### src/rtl/bdd_pkg.sv
// Shared types and constants for the BDD node-table datapath.
// Node word layout, default SRAM geometry, arbiter state encodings.
package bdd_pkg;

  localparam int DEF_ADDR_WIDTH = 4;
  localparam int DEF_DATA_WIDTH = 34;

  localparam int FLD0_LSB = 26;
  localparam int FLD1_LSB = 18;
  localparam int FLD2_LSB = 10;
  localparam int FLD3_LSB = 0;

  typedef enum logic [1:0] {
    IDLE  = 2'd0,
    OWN_A = 2'd1,
    OWN_B = 2'd2
  } arb_state_e;

  function automatic logic [DEF_DATA_WIDTH-1:0] node_word(
    input logic [7:0] f0,
    input logic [7:0] f1,
    input logic [7:0] f2,
    input logic [9:0] f3
  );
    logic [DEF_DATA_WIDTH-1:0] w;
    w = '0;
    w[FLD0_LSB +: 8]  = f0;
    w[FLD1_LSB +: 8]  = f1;
    w[FLD2_LSB +: 8]  = f2;
    w[FLD3_LSB +: 10] = f3;
    return w;
  endfunction

endpackage

### src/rtl/sram_arbiter_rr_arb2.sv
// Two-way round-robin grant with pointer update (ptr 0 = A preferred).
// Ports: req_a/req_b in, update/force_en/force_b in, gnt_a/gnt_b out.
module rr_arb2 (
  input  logic clk,
  input  logic rst_n,
  input  logic req_a,
  input  logic req_b,
  input  logic update,
  input  logic force_en,
  input  logic force_b,
  output logic gnt_a,
  output logic gnt_b
);

  logic ptr_q;

  assign gnt_a = req_a & (~req_b | ~ptr_q);
  assign gnt_b = req_b & (~req_a |  ptr_q);

  always_ff @(posedge clk or negedge rst_n) begin
    if (!rst_n) begin
      ptr_q <= 1'b0;
    end else if (force_en) begin
      ptr_q <= force_b;
    end else if (update) begin
      ptr_q <= gnt_a;
    end
  end

endmodule

### src/rtl/sram_arbiter.sv
// Shares the node-table SRAM between requester A (loader) and B (traversal).
// Ports: a/b valid-ready request channels, a/b read return, SRAM pins.
// Optional macro SRAM_ARB_STARVE_EN bounds locked bursts to MAX_HOLD beats.
module sram_arbiter
  import bdd_pkg::*;
#(
  parameter int ADDR_WIDTH = DEF_ADDR_WIDTH,
  parameter int DATA_WIDTH = DEF_DATA_WIDTH,
  parameter int MAX_HOLD   = 8
) (
  input  logic                  i_clk,
  input  logic                  i_rst_n,
  input  logic                  i_a_valid,
  input  logic                  i_a_write,
  input  logic                  i_a_lock,
  input  logic [ADDR_WIDTH-1:0] i_a_addr,
  input  logic [DATA_WIDTH-1:0] i_a_wdata,
  input  logic                  i_b_valid,
  input  logic                  i_b_write,
  input  logic                  i_b_lock,
  input  logic [ADDR_WIDTH-1:0] i_b_addr,
  input  logic [DATA_WIDTH-1:0] i_b_wdata,
  output logic                  o_a_ready,
  output logic                  o_a_rvalid,
  output logic [DATA_WIDTH-1:0] o_a_rdata,
  output logic                  o_b_ready,
  output logic                  o_b_rvalid,
  output logic [DATA_WIDTH-1:0] o_b_rdata,
  output logic [ADDR_WIDTH-1:0] o_sram_addr,
  output logic                  o_sram_write,
  output logic [DATA_WIDTH-1:0] o_sram_data,
  input  logic [DATA_WIDTH-1:0] i_sram_data
);

  if (MAX_HOLD < 1) begin : g_bad_hold
    $error("MAX_HOLD must be at least 1");
  end

  arb_state_e state_q, state_d;
  logic gnt_a, gnt_b;
  logic a_xfer, b_xfer, xfer, rd_xfer;
  logic starve, a_lock, b_lock;
  logic pend_q, own_q;

  assign a_xfer  = o_a_ready;
  assign b_xfer  = o_b_ready;
  assign xfer    = a_xfer | b_xfer;
  assign rd_xfer = (a_xfer & ~i_a_write) |
                   (b_xfer & ~i_b_write);

`ifdef SRAM_ARB_STARVE_EN
  localparam int HW = $clog2(MAX_HOLD + 1);
  logic [HW-1:0] hold_q;

  // Hold count includes the beat that opened the burst.
  always_comb begin
    starve = 1'b0;
    if (hold_q >= HW'(MAX_HOLD - 1)) begin
      starve = (state_q == OWN_A && i_b_valid) ||
               (state_q == OWN_B && i_a_valid);
    end
  end

  always_ff @(posedge i_clk or negedge i_rst_n) begin
    if (!i_rst_n) begin
      hold_q <= '0;
    end else if (state_d == IDLE) begin
      hold_q <= '0;
    end else if (xfer && hold_q != HW'(MAX_HOLD)) begin
      hold_q <= hold_q + 1'b1;
    end
  end
`else
  assign starve = 1'b0;
`endif

  assign a_lock = i_a_lock & ~starve;
  assign b_lock = i_b_lock & ~starve;

  rr_arb2 u_rr (
    .clk      (i_clk),
    .rst_n    (i_rst_n),
    .req_a    (i_a_valid),
    .req_b    (i_b_valid),
    .update   (state_q == IDLE && xfer),
    .force_en (starve && xfer),
    .force_b  (state_q == OWN_A),
    .gnt_a    (gnt_a),
    .gnt_b    (gnt_b)
  );

  always_comb begin
    o_a_ready = 1'b0;
    o_b_ready = 1'b0;
    state_d   = state_q;
    unique case (state_q)
      IDLE: begin
        o_a_ready = gnt_a;
        o_b_ready = gnt_b;
        if (gnt_a && i_a_lock) begin
          state_d = OWN_A;
        end else if (gnt_b && i_b_lock) begin
          state_d = OWN_B;
        end
      end
      OWN_A: begin
        o_a_ready = i_a_valid;
        if (!i_a_valid || !a_lock) begin
          state_d = IDLE;
        end
      end
      OWN_B: begin
        o_b_ready = i_b_valid;
        if (!i_b_valid || !b_lock) begin
          state_d = IDLE;
        end
      end
      default: state_d = IDLE;
    endcase
  end

  always_comb begin
    o_sram_addr  = '0;
    o_sram_data  = '0;
    o_sram_write = 1'b0;
    unique case (1'b1)
      a_xfer: begin
        o_sram_addr  = i_a_addr;
        o_sram_data  = i_a_wdata;
        o_sram_write = i_a_write;
      end
      b_xfer: begin
        o_sram_addr  = i_b_addr;
        o_sram_data  = i_b_wdata;
        o_sram_write = i_b_write;
      end
      default: ;
    endcase
  end

  always_ff @(posedge i_clk or negedge i_rst_n) begin
    if (!i_rst_n) begin
      state_q <= IDLE;
      pend_q  <= 1'b0;
      own_q   <= 1'b0;
    end else begin
      state_q <= state_d;
      pend_q  <= rd_xfer;
      if (rd_xfer) begin
        own_q <= b_xfer;
      end
    end
  end

  assign o_a_rvalid = pend_q & ~own_q;
  assign o_b_rvalid = pend_q &  own_q;
  assign o_a_rdata  = i_sram_data;
  assign o_b_rdata  = i_sram_data;

  a_one_grant: assert property (
    @(posedge i_clk) disable iff (!i_rst_n)
    !(o_a_ready && o_b_ready)
  );

endmodule

### config.mk
export PLATFORM = ihp-sg13g2
export DESIGN_NAME = sram_arbiter
export DESIGN_NICKNAME = d
export VERILOG_FILES = /design/src/rtl/bdd_pkg.sv /design/src/rtl/sram_arbiter_rr_arb2.sv /design/src/rtl/sram_arbiter.sv
export SDC_FILE = /design/constraint.sdc
export NUM_CORES = 1
export LEC_CHECK = 0
export BUFFER_PORTS_ARGS = -buffer_cell sg13g2_buf_2
export CELL_PAD_IN_SITES_DETAIL_PLACEMENT = 0
export CELL_PAD_IN_SITES_GLOBAL_PLACEMENT = 1
export CORE_ASPECT_RATIO = 1.1
export CORE_MARGIN = 20
export CORE_UTILIZATION = 15
export DETAILED_ROUTE_END_ITERATION = 10
export GPL_TIMING_DRIVEN = 1
export HOLD_SLACK_MARGIN = 0.03
export MAX_ROUTING_LAYER = Metal4
export PLACE_DENSITY_LB_ADDON = 0.1
export SLEW_MARGIN = 10
export SYNTH_ARGS = -nofsm -noshare
export SYNTH_HDL_FRONTEND = slang
export SYNTH_SLANG_ARGS = --single-unit
### constraint.sdc
create_clock -name i_clk -period 0.81 [get_ports i_clk]
set_input_delay 0.0405 -clock i_clk [delete_from_list [all_inputs] [get_ports i_clk]]
set_output_delay 0.0405 -clock i_clk [all_outputs]
set_load 0.02 [all_outputs]
==> flow_metrics.env, run 1 <==
export IMPL_first_pass_iters=4
export IMPL_drive_gt1_share_pct=60.7
export IMPL_synthesis_area_um2=1980
export IMPL_ant_nets=0
export IMPL_syn_nets=335
export IMPL_reg2regPathDepth=7
export IMPL_gp_congestion=0.633
export IMPL_drtIter0Drc=24
export IMPL_placed_area_um2=2780
export IMPL_fmax_ghz=0.962
export IMPL_io_pins=229
export IMPL_wl_metal2_um=4640
export IMPL_relSlewSlack_pct=94.7
export IMPL_ctsHoldBuffers=0
export IMPL_grt_max_degree=9
export IMPL_h_tree_depth=1
export IMPL_violations="setup timing"
export IMPL_final_common_cell="buf_2"
export IMPL_r2r_start="state_q[0]"
export IMPL_yosysTopAreaCell="buf_1"
export IMPL_status="finished, violations left"
export IMPL_slew_viol_final=0
export IMPL_cts_root_buf="buf_4"
export IMPL_required_ns=0.77
export IMPL_regToRegSetupSlack_ns=-0.17
export IMPL_start_util_pct=15.5
export IMPL_leakagePower_nw=616
export IMPL_worstMarginPinSlew_ns=0.132
export IMPL_critical_path_cell_chain="nand2b_2 -> a21oi_2 -> buf_8 -> buf_16 -> nand2_2 -> o21ai_1 -> buf_2"
export IMPL_final_cell_mix="buf_2 (129), inv_1 (42), o21ai_1 (42), nand2_2 (30), buf_1 (10)"
export IMPL_syn_area_per_cell_um2=9.15
export IMPL_crit_path_start_kind="flip-flop"
export IMPL_diodes=0
export IMPL_vias=1256
export IMPL_insertion_delay_ns=0.16
export IMPL_cts_tree="done"
export IMPL_core_um2=12800
export IMPL_final_area_um2=3220
export IMPL_yosysUniqueCellTypes=15
export IMPL_hold_slack_ns=0.0343
export IMPL_r2r_end="own_q"
export IMPL_grt_usage_pct=5.46
export IMPL_yosysWarnings=1
export IMPL_drv_fanout=0
export IMPL_cp_end_kind="output pin"
export IMPL_hp_class="in2reg"
export IMPL_hold_depth=2
export IMPL_ys_seq_area_share_pct=12.3
export IMPL_setup_slack_ns=-0.229
export IMPL_synthTopCellsByArea="buf_1 (25%), o21ai_1 (19%), dfrbpq_1 (12%), inv_1 (12%), nand2_1 (11%)"
export IMPL_synth_top_cell_area_share_pct=24.9
export IMPL_multiInputGateArea_um2=894
export IMPL_worst_path_max_fanout=7
export IMPL_rows=31
export IMPL_path_clk_slew_ns=0.03
export IMPL_slowest_delay_ns=0.17
export IMPL_synth_seq_cells=5
export IMPL_wl_metal4_um=6
export IMPL_grt_pass1_vias=1327
export IMPL_fp_dieH_um=161
export IMPL_peakVddDrop_mv=6.79
export IMPL_die_w_um=150
export IMPL_n_tap_cell=0
export IMPL_wl_um=7400
export IMPL_synthCells=217
export IMPL_numPortBuffers=126
export IMPL_rsz0062_at_grt="yes"
export IMPL_arrival_ns=1.00
export IMPL_metal3WireLength_um=2760
export IMPL_wl_per_cell_um=24.7
export IMPL_hold_end="state_q[1]"
export IMPL_clockBufferDepth=2
export IMPL_crit_slowest_cell="dfrbpq_1"
export IMPL_die_area_um2=24000
export IMPL_areaGrowthSynthToFinish_pct=62.1
export IMPL_setup_violations=45
export IMPL_worstSetupPathType="reg2out"
export IMPL_antenna_found_initial=0
export IMPL_regArea_um2=245
export IMPL_cts_sinks=5
export IMPL_viasPerCell=4.19
export IMPL_grt_pass1_wl_um=10300
export IMPL_num_fill_cells=975
export IMPL_numCtsBuffers=3
export IMPL_grt_ovfl_total=0
export IMPL_nNetsFinal=419
export IMPL_min_from="i_b_lock"
export IMPL_skew_ns=0.000585
export IMPL_drv_cap=0
export IMPL_final_hold_viol_count=0
export IMPL_dpl_hpwl_um=6520
export IMPL_finalCriticalPeriod_ns=1.04
export IMPL_power_density_nw_per_um2=595
export IMPL_drc=0
export IMPL_finalCritPeriodShare_pct=128
==> synth_stat cells <==
cell type / n
nor2b_1: 3
dfrbpq_1: 5
nor3_1: 1
inv_1: 42
o21ai_1: 42
nand2b_1: 2
and2_1: 3
nand2_1: 31
nand2b_2: 1
a21oi_2: 1
buf_1: 68
nand2_2: 8
buf_4: 1
buf_8: 8
a22oi_1: 1
==> cell type report <==
type | count | area share, %
clock inverters | 1 | 0.169
repair buffers | 156 | 55.6
multi-input cells | 93 | 27.8
flip-flops and latches | 5 | 7.61
clock buffers | 3 | 1.35
inverters | 42 | 7.50
==> per-stage QoR <==
| step | std cells | setup TNS, ns | util, % | total power (W) | worst slack (ns) |
|---|---|---|---|---|---|
| 6_report | 300 | -9.11 | 25.1 | 0.00191 | -0.229 |
| 5_1_grt | 300 | -12.89 | 25.1 | 0.00204 | -0.323 |
| 4_1_cts | 297 | -10.19 | 23.5 | 0.00182 | -0.258 |
| 3_5_place_dp | 289 | -2.92 | 21.6 | 0.00151 | -0.104 |
| 3_3_place_gp | 289 | -2.64 | 21.6 | 0.00151 | -0.0949 |
| 2_1_floorplan | 217 | 0 | - | 0.00116 | 0.0143 |
==> kinds of logic (layout without fill, tap and decap cells) <==
family	after synthesis	in the layout	synth area share, %
simple gates	49	49	20.6
flops	5	5	12.3
compound gates	44	44	20.5
buf+inv	119	202	46.6
==> what timing repair did <==
action / 4_1_cts / 5_1_grt
setup endpoints to repair: 45 / 45
gates resized for setup: 22 / 21
pin swaps: 18 / 12
setup buffers: 4 / 3
==> worst max-delay path by stage <==
stage                     from              end  slack (ns)
floorplan           state_q[0]       state_q[1]        0.01
global placement    state_q[0]  o_sram_data[25]       -0.09
detailed placement  state_q[0]  o_sram_data[25]       -0.10
CTS                 state_q[0]  o_sram_data[25]       -0.26
global route        state_q[0]  o_sram_data[18]       -0.32
finish              state_q[0]   o_sram_data[9]       -0.23
==> sequential cells by signal, indices dropped and copies added (netlist names) <==
| name | cells |
|---|---|
| own_q | 1 |
| pend_q | 1 |
| u_rr.ptr_q | 1 |
| state_q | 2 |
==> power by group <==
part | switching (W) | internal (W)
clock network | 0.0000673 | 0.000138
logic | 0.000621 | 0.000685
registers | 0.0000111 | 0.000391
==> worst max-delay path, delay by kind of cell, from the launching register on <==
kind,cells,cell delay (ns)
buf+inv,3,0.33
flops,1,0.17
simple gates,2,0.16
compound gates,2,0.17
==> layer usage <==
layer / track usage, % / up-vias / part of all wire [%]
Metal5: - / - / 0
Metal2: 10.8 / 500 / 63
Metal1: - / 751 / -
Metal4: 0.132 / 0 / 0.081
Metal3: 5.46 / 5 / 37
Note: power is estimated with default switching activity, not from simulation.
==> inputs of run 2 (changes only) <==
--- a/config.mk
+++ b/config.mk
@@ -9,7 +9,7 @@
 export CELL_PAD_IN_SITES_DETAIL_PLACEMENT = 0
 export CELL_PAD_IN_SITES_GLOBAL_PLACEMENT = 1
 export CORE_ASPECT_RATIO = 1.1
-export CORE_MARGIN = 20
+export CORE_MARGIN = 30
 export CORE_UTILIZATION = 15
 export DETAILED_ROUTE_END_ITERATION = 10
 export GPL_TIMING_DRIVEN = 1
==> run 2 against run 1 <==
The run still ends with setup timing unresolved. Cell area shrank 3.1%. Clock power hardly changed. Hold slack got worse by 0.0011 ns. Wire length is 15% higher. Combinational power down 3%. Global-route usage is 0.64 points lower. Largest cell class unchanged. Register-to-register slack got worse by 0.04 ns. Sequential share of layout area grew 0.24 points. Clock skew is 0.0010 ns higher. Die area increased by 27%.
==> flow_metrics.env, run 2 (same netlist as run 1, synthesis figures left out) <==
export IMPL_status="finished, violations left"
export IMPL_violations="setup timing"
export IMPL_power_w=0.00187
export IMPL_clockBufferDepth=2
export IMPL_slowest_delay_ns=0.17
export IMPL_fmax_ghz=0.934
export IMPL_antenna_found_initial=0
export IMPL_areaGrowthSynthToFinish_pct=57.0
export IMPL_critical_path_cell_chain="nand2b_2 -> o21ai_1 -> buf_2 -> buf_8 -> o21ai_1 -> buf_2"
export IMPL_dpl_hpwl_um=7810
export IMPL_final_hold_viol_count=0
export IMPL_gp_congestion=0.654
export IMPL_slew_viol_final=0
export IMPL_drtIter0Drc=37
export IMPL_finalCriticalPeriod_ns=1.07
export IMPL_r2r_start="state_q[0]"
export IMPL_drv_fanout=0
export IMPL_required_ns=0.77
export IMPL_crit_buf_inv=3
export IMPL_numPortBuffers=126
export IMPL_cts_root_buf="buf_4"
export IMPL_grt_pass1_wl_um=11300
export IMPL_min_from="i_a_lock"
export IMPL_reg2regPathDepth=8
export IMPL_relSlewSlack_pct=93.7
export IMPL_final_common_cell="buf_2"
export IMPL_worst_path_max_fanout=8
export IMPL_leakagePower_nw=625
export IMPL_die_area_um2=30700
export IMPL_drive_gt1_share_pct=53.8
export IMPL_hold_depth=2
export IMPL_core_um2=12800
export IMPL_start_util_pct=15.5
export IMPL_crit_slowest_cell="dfrbpq_1"
export IMPL_regToRegSetupSlack_ns=-0.21
export IMPL_cp_top_family="buffers and inverters"
export IMPL_wl_um=8510
export IMPL_grt_usage_pct=4.82
export IMPL_hold_end="state_q[0]"
export IMPL_hp_class="in2reg"
export IMPL_final_area_um2=3120
export IMPL_wl_metal4_um=33
export IMPL_top_register="state_q"
export IMPL_final_cell_mix="buf_2 (132), inv_1 (42), o21ai_1 (42), nand2_1 (31)"
export IMPL_insertion_delay_ns=0.16
export IMPL_r2r_end="own_q"
export IMPL_crit_path_start_kind="flip-flop"
export IMPL_numCtsBuffers=3
export IMPL_metal3WireLength_um=3310
export IMPL_power_density_nw_per_um2=601
export IMPL_worstMarginPinSlew_ns=0.158
export IMPL_num_fill_cells=964
export IMPL_cts_sinks=5
export IMPL_grt_max_degree=9
export IMPL_top_layer="Metal4"
export IMPL_rows=31
export IMPL_setup_slack_ns=-0.261
export IMPL_diodes=0
export IMPL_skew_ns=0.00161
export IMPL_drv_cap=0
export IMPL_dp_cells=289
export IMPL_viasPerCell=4.24
export IMPL_grt_pass1_vias=1378
export IMPL_io_pins=229
export IMPL_arrival_ns=1.03
export IMPL_cts_tree="done"
export IMPL_worstSetupPathType="reg2out"
export IMPL_drc=0
export IMPL_ant_nets=0
export IMPL_fp_dieH_um=181
export IMPL_h_tree_depth=1
export IMPL_largest_reg_flops=2
export IMPL_die_w_um=170
export IMPL_cp_num_cells=6
export IMPL_finalCritPeriodShare_pct=132
export IMPL_path_clk_slew_ns=0.03
export IMPL_peakVddDrop_mv=4.73
export IMPL_first_pass_iters=4
export IMPL_vias=1286
export IMPL_post_route_util_pct=24.3
export IMPL_final_cells=303
export IMPL_grt_ovfl_total=0
export IMPL_n_tap_cell=0
export IMPL_wl_per_cell_um=28.1
export IMPL_placed_area_um2=2780
export IMPL_cp_end_kind="output pin"
export IMPL_rsz0062_at_grt="yes"
export IMPL_wl_metal2_um=5170
export IMPL_setup_violations=44
export IMPL_nNetsFinal=422
run 2: power by group:
part	switching [W]	total, W	internal [W]
clock network	0.0000644	0.000203	0.000138
logic	0.000606	0.00127	0.000661
registers	0.0000118	0.000403	0.000391
run 2: cell type report:
cell class | count | area, µm² | area share, %
clock buffers | 3 | 43.5 | 1.40
multi-input cells | 93 | 818 | 26.3
repair buffers | 159 | 1760 | 56.6
inverters | 42 | 241 | 7.74
flip-flops and latches | 5 | 245 | 7.86
clock inverters | 1 | 5.44 | 0.175
run 2: metal layers:
metal | track usage (%) | vias up
Metal5 | - | -
Metal4 | 0.143 | 0
Metal3 | 4.99 | 18
Metal2 | 9.28 | 511
Metal1 | - | 757
run 2: how the worst max path moves through the flow:
stage | to | slack, ns | from
floorplan | state_q[1] | 0.01 | state_q[0]
global placement | o_sram_data[17] | -0.09 | state_q[0]
detailed placement | o_sram_data[5] | -0.10 | state_q[0]
CTS | o_sram_data[12] | -0.28 | state_q[0]
global route | o_sram_data[5] | -0.36 | state_q[0]
finish | o_sram_data[23] | -0.26 | state_q[0]
run 2: stage by stage:
stage / setup WS [ns] / hold WS [ns] / TNS [ns]
floorplan: 0.0143 / 0.122 / 0
global placement: -0.0877 / 0.0811 / -2.70
detailed placement: -0.103 / 0.0811 / -3.15
CTS: -0.280 / 0.0308 / -10.63
global route: -0.364 / 0.0302 / -14.39
finish: -0.261 / 0.0332 / -10.06
run 2: repair_timing:
action,4_1_cts,5_1_grt
hold buffers,0,0
pin swaps,3,2
endpoints found under the setup margin,45,45
setup buffers,6,4
resized for setup,7,13
==> inputs of run 3 (changes only) <==
--- a/config.mk
+++ b/config.mk
@@ -5,7 +5,7 @@
 export SDC_FILE = /design/constraint.sdc
 export NUM_CORES = 1
 export LEC_CHECK = 0
-export BUFFER_PORTS_ARGS = -buffer_cell sg13g2_buf_2
+export BUFFER_PORTS_ARGS = -buffer_cell sg13g2_buf_4
 export CELL_PAD_IN_SITES_DETAIL_PLACEMENT = 0
 export CELL_PAD_IN_SITES_GLOBAL_PLACEMENT = 1
 export CORE_ASPECT_RATIO = 1.1
==> run 3 against run 2 <==
The flow still finishes with violations (setup timing). Final cell count increased by 3.0%. Maximum frequency fell by 1.3%. Via count grew 2.3%. Highest routed layer unchanged. Hold slack better by 0.0054 ns. Worst setup slack worse by 0.014 ns. Cell area rose by 28%. First-iteration DRC count is the same. Sequential power hardly changed.
==> flow_metrics.env, run 3 (same netlist as run 1, synthesis figures left out) <==
export IMPL_status="finished, violations left"
export IMPL_violations="setup timing"
export IMPL_power_density_nw_per_um2=546
export IMPL_r2r_end="own_q"
export IMPL_grt_ovfl_total=0
export IMPL_crit_path_start="state_q[0]"
export IMPL_rsz0062_at_grt="yes"
export IMPL_largest_reg_flops=2
export IMPL_hold_depth=2
export IMPL_ant_nets=0
export IMPL_reg2regPathDepth=7
export IMPL_required_ns=0.77
export IMPL_drtIter0Drc=37
export IMPL_power_w=0.00217
export IMPL_hold_slack_ns=0.0386
export IMPL_final_hold_viol_count=0
export IMPL_grt_max_degree=9
export IMPL_gp_congestion=0.669
export IMPL_slowest_delay_ns=0.17
export IMPL_antenna_found_initial=0
export IMPL_setup_slack_ns=-0.276
export IMPL_crit_path_start_kind="flip-flop"
export IMPL_worstSetupPathType="reg2out"
export IMPL_first_pass_iters=3
export IMPL_cts_sinks=5
export IMPL_grt_usage_pct=4.95
export IMPL_clockBufferDepth=2
export IMPL_drc=0
export IMPL_slew_viol_final=0
export IMPL_crit_buf_inv=4
export IMPL_min_from="i_b_lock"
export IMPL_rows=31
export IMPL_num_fill_cells=883
export IMPL_wl_metal4_um=20
export IMPL_drive_gt1_share_pct=58.7
export IMPL_peakVddDrop_mv=7.05
export IMPL_grt_pass1_vias=1372
export IMPL_final_area_um2=3980
export IMPL_n_tap_cell=0
export IMPL_die_w_um=170
export IMPL_r2r_start="state_q[0]"
export IMPL_core_um2=12800
export IMPL_io_pins=229
export IMPL_start_util_pct=15.5
export IMPL_worstMarginPinSlew_ns=0.165
export IMPL_drv_cap=0
export IMPL_regToRegSetupSlack_ns=-0.17
export IMPL_dpl_hpwl_um=8000
export IMPL_crit_slowest_cell="dfrbpq_1"
export IMPL_fmax_ghz=0.921
export IMPL_cp_end_kind="output pin"
export IMPL_viasPerCell=4.22
export IMPL_worst_path_max_fanout=8
export IMPL_die_area_um2=30700
export IMPL_hold_end="state_q[1]"
export IMPL_numCtsBuffers=3
export IMPL_grt_pass1_wl_um=11600
export IMPL_final_cell_mix="buf_4 (129), inv_1 (42), o21ai_1 (42), nand2_2 (24), buf_8 (16)"
export IMPL_post_route_util_pct=31.0
export IMPL_cp_top_family="buffers and inverters"
export IMPL_wl_per_cell_um=27.7
export IMPL_diodes=0
export IMPL_areaGrowthSynthToFinish_pct=100
export IMPL_skew_ns=0.00110
export IMPL_hp_class="in2reg"
export IMPL_finalCriticalPeriod_ns=1.09
export IMPL_fp_dieH_um=181
export IMPL_wl_metal2_um=5300
export IMPL_arrival_ns=1.05
export IMPL_setup_violations=45
export IMPL_nNetsFinal=431
export IMPL_leakagePower_nw=597
export IMPL_h_tree_depth=1
export IMPL_metal3WireLength_um=3320
export IMPL_drv_fanout=0
export IMPL_top_register="state_q"
export IMPL_cts_tree="done"
export IMPL_cts_root_buf="buf_4"
export IMPL_placed_area_um2=3460
export IMPL_path_clk_slew_ns=0.03
export IMPL_wl_um=8640
export IMPL_numPortBuffers=126
export IMPL_crit_path_frequent_cell="buf_2"
export IMPL_critical_path_cell_chain="nand2b_2 -> buf_2 -> a21oi_2 -> buf_8 -> buf_2 -> nand2_1 -> o21ai_1 -> buf_4"
export IMPL_relSlewSlack_pct=93.4
export IMPL_vias=1316
export IMPL_final_common_cell="buf_4"
export IMPL_finalCritPeriodShare_pct=134
export IMPL_insertion_delay_ns=0.16
run 3: changes by cell type in the layout (fill, tap and decap cells not counted), sizes merged:
cell / change
dlygate4sd3: +1
buf: +8
run 3: worst max-delay path by stage:
stage	end	slack [ns]	cells after the start
after CTS	o_sram_data[29]	-0.29	6
after detailed placement	o_sram_data[5]	-0.12	6
after floorplan	state_q[1]	0.01	4
final	o_sram_data[6]	-0.28	8
after global routing	o_sram_data[12]	-0.35	8
after global placement	o_sram_data[23]	-0.09	6
run 3: through the flow:
stage | std cells | TNS (ns) | setup slack, ns
after CTS | 302 | -11.09 | -0.291
after floorplan | 217 | 0 | 0.0143
after detailed placement | 294 | -4.02 | -0.118
after global routing | 312 | -14.14 | -0.351
after global placement | 294 | -2.74 | -0.0872
final | 312 | -10.88 | -0.276
run 3: power breakdown:
part           total (W)  internal, W  switching [W]
clock           0.000203     0.000138      0.0000642
combinational    0.00157     0.000924       0.000642
sequential      0.000402     0.000392      0.0000102
total            0.00217      0.00145       0.000716
run 3: final cells by class:
| cell class | count | area [µm²] | area share (%) |
|---|---|---|---|
| Inverter | 42 | 241 | 6.06 |
| Clock inverter | 1 | 5.44 | 0.137 |
| Multi-Input combinational cell | 93 | 876 | 22.0 |
| Sequential cell | 5 | 245 | 6.16 |
| Clock buffer | 3 | 43.5 | 1.09 |
| Timing Repair Buffer | 168 | 2570 | 64.5 |
run 3: layer usage:
metal   track usage [%]  part of all wire (%)
Metal2             9.59                    61
Metal4            0.143                  0.23
Metal3             5.08                    38
Metal5                -                     0
run 3: repair_timing:
action                     CTS  global route
setup buffers                3            10
pin swaps                    6            11
setup endpoints to repair   45            45
cloned                       0             0
gates resized for setup     21            26
hold endpoints to repair     1             0
hold buffers                 1             0
